File: config.mk
export PLATFORM = ihp-sg13g2
export DESIGN_NAME = router_route_unit
export DESIGN_NICKNAME = d
export VERILOG_FILES = /design/src/rtl/router_route_unit.sv
export SDC_FILE = /design/constraint.sdc
export NUM_CORES = 1
export LEC_CHECK = 0
export BUFFER_PORTS_ARGS = -buffer_cell sg13g2_buf_2
export CAP_MARGIN = 20
export CORE_MARGIN = 20
export CORE_UTILIZATION = 50
export DETAILED_ROUTE_END_ITERATION = 6
export PLACE_DENSITY_LB_ADDON = 0.25
export SYNTH_ARGS = -nofsm -noshare
export SYNTH_HDL_FRONTEND = slang
export SYNTH_SLANG_ARGS = --single-unit
File: constraint.sdc
create_clock -name clk -period 1.3 [get_ports clk]
set_clock_uncertainty 0.05 [all_clocks]
set_input_delay 0.195 -clock clk [delete_from_list [all_inputs] [get_ports clk]]
set_output_delay 0.195 -clock clk [all_outputs]
set_load 0.02 [all_outputs]
File: src/rtl/router_route_unit.sv
// router_route_unit: registered per-channel mesh route computation with the route locked per packet.
// Define ROUTE_YX_EN to add the in_yx port for per-packet YX routing; otherwise routing is always XY.
module router_route_unit #(
    parameter int COLS = 4,
    parameter int ROWS = 2,
    parameter int X_W  = 2,
    parameter int Y_W  = 1,
    parameter int CH   = 5,
    localparam int ADDR_W = X_W + Y_W
) (
    input  logic                clk,
    input  logic                rst,
    input  logic [ADDR_W-1:0]   router_add,
    input  logic [CH-1:0]       in_valid,
    input  logic [CH-1:0]       in_head,
    input  logic [CH-1:0]       in_tail,
    input  logic [CH*ADDR_W-1:0] in_dst,
`ifdef ROUTE_YX_EN
    input  logic [CH-1:0]       in_yx,
`endif
    output logic [CH-1:0]       in_ready,
    output logic [CH-1:0]       out_valid,
    output logic [CH*3-1:0]     out_port,
    output logic [CH-1:0]       out_tail,
    input  logic [CH-1:0]       out_ready,
    output logic [CH-1:0]       err
);

    localparam logic [2:0] P_LOCAL   = 3'd0;
    localparam logic [2:0] P_NORTH   = 3'd1;
    localparam logic [2:0] P_EAST    = 3'd2;
    localparam logic [2:0] P_SOUTH   = 3'd3;
    localparam logic [2:0] P_WEST    = 3'd4;
    localparam logic [2:0] P_INVALID = 3'd7;

    // ROWS may equal 2^Y_W, so the row limit needs one extra bit.
    localparam logic [Y_W:0] ROWS_LIM = (Y_W+1)'(ROWS);

    typedef enum logic {IDLE, LOCKED} state_t;

    if (COLS != (1 << X_W)) begin : g_bad_cols
        $error("router_route_unit: COLS must equal 2**X_W");
    end

    logic [X_W-1:0] own_x;
    logic [Y_W-1:0] own_y;
    logic [CH-1:0]  yx_sel;

    assign own_x = router_add[X_W-1:0];
    assign own_y = router_add[ADDR_W-1:X_W];

`ifdef ROUTE_YX_EN
    assign yx_sel = in_yx;
`else
    assign yx_sel = '0;
`endif

    function automatic logic [2:0] route_port(
        input logic [X_W-1:0] ox,
        input logic [X_W-1:0] dx,
        input logic [Y_W-1:0] oy,
        input logic [Y_W-1:0] dy,
        input logic           yx
    );
        logic [2:0] px;
        logic [2:0] py;
        px = (dx > ox) ? P_EAST  : (dx < ox) ? P_WEST  : P_LOCAL;
        py = (dy > oy) ? P_SOUTH : (dy < oy) ? P_NORTH : P_LOCAL;
        if (yx) begin
            return (py != P_LOCAL) ? py : px;
        end
        return (px != P_LOCAL) ? px : py;
    endfunction

    for (genvar c = 0; c < CH; c++) begin : g_ch
        state_t         state_q, state_d;
        logic [2:0]     lock_port_q, lock_port_d;
        logic [2:0]     head_port, port_d;
        logic           err_d, accept, y_bad;
        logic [X_W-1:0] dst_x;
        logic [Y_W-1:0] dst_y;
        logic           valid_q, tail_q, err_q;
        logic [2:0]     port_q;

        assign dst_x     = in_dst[c*ADDR_W +: X_W];
        assign dst_y     = in_dst[c*ADDR_W + X_W +: Y_W];
        assign y_bad     = ({1'b0, dst_y} >= ROWS_LIM);
        assign head_port = route_port(own_x, dst_x, own_y, dst_y, yx_sel[c]);

        assign in_ready[c] = !rst && (!valid_q || out_ready[c]);
        assign accept      = in_valid[c] && in_ready[c];

        always_ff @(posedge clk) begin
            if (rst) begin
                state_q     <= IDLE;
                lock_port_q <= 3'd0;
            end else begin
                state_q     <= state_d;
                lock_port_q <= lock_port_d;
            end
        end

        // A head always starts a fresh packet, even when it arrives mid-packet.
        always_comb begin
            state_d     = state_q;
            lock_port_d = lock_port_q;
            if (accept) begin
                if (in_head[c]) begin
                    if (y_bad) begin
                        state_d = IDLE;
                    end else begin
                        lock_port_d = head_port;
                        state_d     = in_tail[c] ? IDLE : LOCKED;
                    end
                end else if (state_q == LOCKED && in_tail[c]) begin
                    state_d = IDLE;
                end
            end
        end

        always_comb begin
            port_d = P_INVALID;
            err_d  = 1'b0;
            if (accept) begin
                if (in_head[c]) begin
                    err_d  = (state_q == LOCKED) || y_bad;
                    port_d = y_bad ? P_INVALID : head_port;
                end else if (state_q == LOCKED) begin
                    port_d = lock_port_q;
                end else begin
                    err_d  = 1'b1;
                end
            end
        end

        // Single output register: holds its flit until the downstream takes it.
        always_ff @(posedge clk) begin
            if (rst) begin
                valid_q <= 1'b0;
                port_q  <= 3'd0;
                tail_q  <= 1'b0;
                err_q   <= 1'b0;
            end else begin
                if (accept) begin
                    valid_q <= 1'b1;
                    port_q  <= port_d;
                    tail_q  <= in_tail[c];
                end else if (out_ready[c]) begin
                    valid_q <= 1'b0;
                end
                if (err_d) begin
                    err_q <= 1'b1;
                end
            end
        end

        assign out_valid[c]       = valid_q;
        assign out_port[c*3 +: 3] = port_q;
        assign out_tail[c]        = tail_q;
        assign err[c]             = err_q;
    end

endmodule

==> metrics.cfg, run 1 <==
[clocking]
cts_resized=0
holdBufCountCts=0
cts_buffers=9
cts_sinks=50
htree_levels=3
cts_buffer_depth=2
cts-root-buf=buf_4
cts_setup_buffers=0
cts_tree=built
clk_latency_ns=0.24
clkTransAtPathRegs_ns=0.05

[timing]
tightest_slew_ns=0.292
rsz0062_at_grt=no
min_period_over_period_pct=87.9
setup-violations-final=0
hold_viol=0
period_needed_ns=1.14
drv_fanout=0
finalWorstSetupSlack_ns=0.157
final.setup.tns_ns=0
fmax_ghz=0.875
finalMaxSlewViolations=0
slew_headroom_pct=88.4

[grt]
grt_usage_pct=7.00
antenna_found_initial=0
grt_max_degree=9
grt_pass1_wl_um=15700
grt_pass1_vias=2609
overflow=0

[layout]
instances_no_fill=473
final_layout_size_suffix_gt1_share_pct=20.3
fillCellCount=553
final_nets=509
area_growth_pct=22.3
n_antenna_cell=0
design_area_um2=6270
utilization_pct=63.2

[drt]
wl_metal2_um=5350
drc=0
wl_per_cell_um=21.3
wl_metal3_um=4460
wirelength_um=10100
first_pass_iters=4
dr_total_vias=2591
first_iter_violations=112
dr.max_layer_used=Metal4
ant_nets=0
via_per_inst=5.48
wl_metal4_um=259

[floorplan]
rows=26
die-width_um=141
dieArea_um2=19900
initial_core_util_pct=51.7
coreArea_um2=9910
num_io_pins=75
taps=0
die_h_um=141

[placed_design]
io_buffer_count=74
place_inst=458
dp_hpwl_um=8170
gp_congestion=0.511
dp_slack_ns=0.0692
post_dp_cell_area_um2=6100

[worst_setup_path]
r2r_cells=4
criticalPathCategory=in2out
required_ns=1.05
critPathMaxFanout=8
critPathLaunchType=input pin
critPathArrivalTime_ns=0.90
crit_path_end_kind=primary output

[yosys]
synthDistinctLibCells=23
ys_warn_count=1
avgSynthCellArea_um2=15.0
ys_seq_elements=50
synthCells=342
yosysSeqAreaShare_pct=47.8
synth_area_um2=5120

[outcome]
status=finished clean

[run]
drv_cap=0

[worst_hold_path]
hold_depth=2
hold_path_class=in2reg

[power]
peakVddDrop_mv=5.25
leakage_nw=250
power_density_nw_per_um2=520

## flip-flops by register name, indices dropped and copies added, names as in the netlist
signal	cells
g_ch.valid_q	5
g_ch.state_q	5
g_ch.tail_q	5
g_ch.err_q	5
g_ch.lock_port_q	15
g_ch.port_q	15
## placed cells by master (no fill, tap or decap)
| cell | instances |
|---|---|
| buf_2 | 79 |
| dfrbpq_1 | 50 |
| tiehi | 50 |
| a21oi_1 | 39 |
| inv_1 | 37 |
| nand2b_1 | 30 |
| nand2_1 | 30 |
| nand3_1 | 21 |
| nor3_1 | 20 |
| nor2b_1 | 17 |
| buf_1 | 17 |
| a221oi_1 | 15 |
| and2_1 | 10 |
| nor4_1 | 10 |
| o21ai_1 | 10 |
| buf_4 | 10 |
| xnor2_1 | 9 |
| nor2_1 | 6 |
| xor2_1 | 5 |
| nor4_2 | 4 |
| nor2b_2 | 2 |
| or4_1 | 1 |
| a21oi_2 | 1 |
## layout make-up
cell class | instances | area (um^2) | share of cell area [%]
clock inverters | 6 | 32.7 | 0.521
flip-flops and latches | 50 | 2450 | 39.1
tie cells | 50 | 363 | 5.79
clock buffers | 9 | 131 | 2.09
inverters | 31 | 169 | 2.69
multi-input cells | 230 | 2270 | 36.2
repair buffers | 97 | 855 | 13.6
## stage by stage
step           hold slack, ns  power (W)
5_1_grt                0.0403    0.00338
2_1_floorplan           0.210    0.00250
3_3_place_gp            0.222    0.00265
6_report               0.0647    0.00326
4_1_cts                0.0491    0.00328
3_5_place_dp            0.225    0.00266
## layer usage
| layer | global-route usage, % | up-vias |
|---|---|---|
| Metal1 | - | 1401 |
| Metal2 | 17.8 | 1141 |
| Metal3 | 11.0 | 49 |
| Metal4 | 0 | 0 |
| Metal5 | 0 | - |
## where the power goes
part | total (W) | internal, W | switching [W]
clock network | 0.000619 | 0.000269 | 0.000350
registers | 0.00222 | 0.00219 | 0.0000310
logic | 0.000421 | 0.000175 | 0.000247
total | 0.00326 | 0.00263 | 0.000627
## worst max-delay path, stage by stage
cell and delay [ns]:
buf_2 0.09, buf_2 0.13, buf_1 0.09, inv_1 0.04, buf_2 0.14, and2_1 0.11, buf_2 0.10
## cell usage after synthesis
library cell	number	area (um^2)
xor2_1	5	72.6
buf_4	1	14.5
buf_2	3	27.2
and2_1	10	90.7
nand3_1	21	191
nand2_1	30	218
nor2b_1	17	154
a221oi_1	15	218
nor2b_2	2	25.4
nor2_1	6	43.5
dfrbpq_1	50	2450
tiehi	1	7.26
nand2b_1	30	272
o21ai_1	10	90.7
nor3_1	20	181
nor4_1	10	109
inv_1	31	169
or4_1	1	14.5
nor4_2	4	87.1
xnor2_1	9	131
a21oi_2	1	14.5
buf_1	26	189
a21oi_1	39	354
## cell families after synthesis
logic type / Yosys count / synth area share [%]
AND/OR/NAND/NOR: 151 / 27.1
AO/OA/AOI/OAI: 65 / 13.2
buffers and inverters: 61 / 7.79
flip-flops: 50 / 47.8
XOR/XNOR: 14 / 3.97
other: 1 / 0.142
## final timing paths
check                                     start                end  slack, ns
worst max register to register  g_ch[4].valid_q  g_ch[4].port_q[1]       0.28
worst max-delay path                        rst        in_ready[2]       0.16
worst min-delay path                 in_tail[4]    g_ch[4].state_q       0.06
worst min register to register    g_ch[2].err_q      g_ch[2].err_q       0.24
Note: power is estimated with default switching activity, not from simulation.
==> run 2, diff against run 1 <==
Settings changed: CORE_ASPECT_RATIO set to 1.25.
==> metrics.cfg, run 2 (synthesis gave the netlist of run 1 again) <==
[outcome]
status=finished clean

[clocking]
cts_buffer_depth=2
cts_setup_buffers=0
clkTransAtPathRegs_ns=0.05
cts_buffers=9
cts_resized=0
clk_latency_ns=0.23
holdBufCountCts=0
htree_levels=3
cts_sinks=50
cts-root-buf=buf_4
cts_tree=built

[power]
switching_share_pct=19.2
power.internal_w=0.00263
power_density_nw_per_um2=521
peakVddDrop_mv=7.21
leakage_nw=251
p_comb_share_pct=12.9
p_sw_w=0.000626
pwr-share-clk_pct=19.0
p_seq_share_pct=68.1

[grt]
overflow=0
grt_max_degree=9
grt_pass1_wl_um=16300
grt_usage_pct=7.22
antenna_found_initial=0
grt_pass1_vias=2564

[floorplan]
num_io_pins=75
die-width_um=131
dieArea_um2=20000
die_h_um=153
coreArea_um2=9890
taps=0
initial_core_util_pct=51.8
rows=29

[worst_setup_path]
critPathMaxFanout=8
crit_buf_inv=5
worst_path_most_repeated_cell=buf_2
crit_path_end_kind=primary output
cpLargestDelayFamily=buffers and inverters
crit_start=rst
slowest_stage=inv_1
required_ns=1.05
r2r-start=g_ch[3].valid_q
critPathArrivalTime_ns=0.88
critPathLaunchType=input pin
path_cells=buf_2 -> buf_1 -> inv_1 -> buf_8 -> and2_1 -> buf_2
criticalPathCategory=in2out
max_stage_delay_ns=0.15

[layout]
multiInputGateArea_um2=2270
final_nets=507
final_cell_mix=buf_2, dfrbpq_1, tiehi
fillCellCount=546
reg.largest.list=g_ch.lock_port_q (15), g_ch.port_q (15)
regArea_um2=2450
final_common_cell=buf_2
n_antenna_cell=0
final_layout_size_suffix_gt1_share_pct=19.5
area_growth_pct=22.1

[timing]
hold_viol=0
period_needed_ns=1.12
min_period_over_period_pct=86.2
fmax_ghz=0.892
holdWs_ns=0.0627
finalMaxSlewViolations=0
drv_fanout=0
final.setup.tns_ns=0
rsz0062_at_grt=no
setup-violations-final=0
slew_headroom_pct=87.6
tightest_slew_ns=0.310

[worst_hold_path]
min-delay-start=in_tail[1]
hold_path_class=in2reg

[drt]
wl_metal2_um=5550
dr_total_vias=2561
via_per_inst=5.44
wl_per_cell_um=21.8
first_iter_violations=148
wirelength_um=10300
wl_metal4_um=313
drc=0
ant_nets=0
wl_metal3_um=4390
first_pass_iters=4

[placed_design]
io_buffer_count=74
gp_congestion=0.541
dp_hpwl_um=8400

[run]
drv_cap=0

[run 2: cell count changes in the layout (fill, tap and decap cells not counted)]
cell	previous run	this run
buf_4	10	9
buf_8	0	1
buf_2	79	75
buf_1	17	19
[run 2: worst paths after layout]
kind | to | slack, ns | cells past startpoint
setup / recovery | in_ready[2] | 0.18 | 6
hold / removal | g_ch[1].state_q | 0.06 | 2
setup reg to reg | g_ch[3].lock_port_q[1] | 0.29 | 4
hold reg to reg | g_ch[3].err_q | 0.24 | 2
[run 2: through the flow]
step	total power, W	utilization [%]	setup WS (ns)	area (um^2)	std cells
finish	0.00325	63.2	0.179	6250	471
global route	0.00339	63.2	0.0996	6250	471
floorplan	0.00250	-	0.336	5480	391
detailed placement	0.00267	61.6	0.117	6090	456
global placement	0.00266	61.6	0.106	6090	456
CTS	0.00328	63.2	0.152	6250	471
[run 2: worst register-to-register path, stage by stage, from the launching register on]
cell and delay, ns:
dfrbpq_1 0.18, nand2b_1 0.09, nand3_1 0.27, nor4_2 0.22
nor3_1 0.08
[run 2: power groups by stage]
stage / Combinational (W) / Sequential, W / Clock (W)
6_report: 0.000421 / 0.00222 / 0.000619
5_1_grt: 0.000468 / 0.00222 / 0.000709
4_1_cts: 0.000423 / 0.00222 / 0.000641
3_5_place_dp: 0.000422 / 0.00224 / 0
3_3_place_gp: 0.000414 / 0.00224 / 0
2_1_floorplan: 0.000235 / 0.00226 / 0
[run 2: metal layers]
metal / vias up / GRT usage [%] / part of all wire (%)
Metal4: 0 / 0 / 3.1
Metal3: 57 / 10.7 / 43
Metal5: - / 0 / 0
Metal2: 1113 / 19.3 / 54
Metal1: 1391 / - / -
[run 2: final cells by class]
class / instances / area share [%]
inverter: 31 / 2.70
sequential: 50 / 39.2
clock buffer: 9 / 2.09
tie: 50 / 5.80
clock inverter: 6 / 0.522
timing repair buffer: 95 / 13.5
multi-input combinational: 230 / 36.2
==> run 3, diff against run 2 <==
Settings changed: REMOVE_ABC_BUFFERS set to 1.
==> metrics.cfg, run 3 (synthesis gave the netlist of run 1 again) <==
[drt]
ant_nets=0
wl_metal3_um=4350
drc=0
dr.max_layer_used=Metal4
wl_metal4_um=159
wirelength_um=10200
first_pass_iters=4
via_per_inst=5.42
wl_metal2_um=5700
first_iter_violations=125
wl_per_cell_um=21.7
dr_total_vias=2547

[worst_setup_path]
required_ns=1.05
critPathArrivalTime_ns=0.86
critPathLaunchType=input pin
r2r_cells=4
r2r-start=g_ch[4].valid_q
critPathMaxFanout=8
r2r_slack_ns=0.30
criticalPathCategory=in2out
timing.rr.end=g_ch[4].port_q[1]
crit_path_end_kind=primary output

[run]
drv_cap=0

[clocking]
clkTransAtPathRegs_ns=0.05
cts_buffers=9
cts_resized=0
cts_sinks=50
cts_setup_buffers=0
holdBufCountCts=0
cts_tree=built
cts_buffer_depth=2
cts-root-buf=buf_4
htree_levels=3
clk_latency_ns=0.24

[worst_hold_path]
min_to=g_ch[2].state_q
hold_depth=2
min-delay-start=in_tail[2]
hold_path_class=in2reg

[layout]
reg.largest.list=g_ch.lock_port_q (15), g_ch.port_q (15)
regArea_um2=2450
multiInputGateArea_um2=2270
final_common_cell=buf_2
final_cell_mix=buf_2, dfrbpq_1, tiehi
area_growth_pct=23.2
n_antenna_cell=0
fillCellCount=545
final_layout_size_suffix_gt1_share_pct=20.4
utilization_pct=63.8
final_nets=506
instances_no_fill=470

[placed_design]
io_buffer_count=74
place_inst=455
gp_congestion=0.551
dp_slack_ns=0.0493
dp_hpwl_um=8330

[outcome]
status=finished clean

[grt]
grt_pass1_vias=2626
grt_usage_pct=7.29
grt_pass1_wl_um=16500
overflow=0
antenna_found_initial=0
grt_max_degree=9

[timing]
rsz0062_at_grt=no
finalMaxSlewViolations=0
final.setup.tns_ns=0
hold_viol=0
finalWorstSetupSlack_ns=0.193
slew_headroom_pct=88.8
drv_fanout=0
min_period_over_period_pct=85.1
setup-violations-final=0
fmax_ghz=0.904
tightest_slew_ns=0.280
period_needed_ns=1.11

[power]
finalPower_w=0.00326
power_density_nw_per_um2=516
leakage_nw=250
peakVddDrop_mv=4.85

[floorplan]
initial_core_util_pct=51.8
num_io_pins=75
die-width_um=131
coreArea_um2=9890
rows=29
die_h_um=153
dieArea_um2=20000
taps=0

==> run 3: cell types whose count changed in the layout (fill, tap and decap cells not counted) <==
cell / delta
buf_1: -5
buf_8: +4
==> run 3: per-stage QoR <==
step / cell area (um^2) / hold slack (ns)
2_1_floorplan: 5250 / 0.195
3_3_place_gp: 6150 / 0.224
3_5_place_dp: 6150 / 0.225
4_1_cts: 6310 / 0.0472
5_1_grt: 6310 / 0.0352
6_report: 6310 / 0.0578
==> run 3: how the worst max path moves through the flow <==
stage	end	depth (start not counted)	slack [ns]	from
after CTS	in_ready[1]	6	0.16	rst
after detailed placement	g_ch[4].port_q[1]	6	0.05	rst
after floorplan	g_ch[0].lock_port_q[0]	4	0.33	g_ch[0].valid_q
final	in_ready[1]	6	0.19	rst
after global routing	in_ready[4]	6	0.10	rst
after global placement	g_ch[4].port_q[1]	6	0.09	rst
==> run 3: worst max-delay path, cell delays in order <==
cell and delay [ns]:
buf_2 0.10, buf_8 0.10, inv_1 0.14, buf_8 0.14, and2_1 0.09, buf_2 0.10
==> run 3: cell type report <==
class	instances	area share [%]
timing repair buffer	94	14.3
clock buffer	9	2.07
multi-input combinational	230	35.9
clock inverter	6	0.518
tie	50	5.75
sequential	50	38.8
inverter	31	2.67
==> run 3: report_power, final <==
part	internal, W	switching [W]
clock network	0.000269	0.000344
registers	0.00219	0.0000308
logic	0.000183	0.000247
total	0.00264	0.000621
==> run 3: layer usage <==
| metal | GRT usage [%] | vias up |
|---|---|---|
| Metal1 | - | 1392 |
| Metal2 | 19.1 | 1120 |
| Metal3 | 11.1 | 35 |
| Metal4 | 0 | 0 |
| Metal5 | 0 | - |
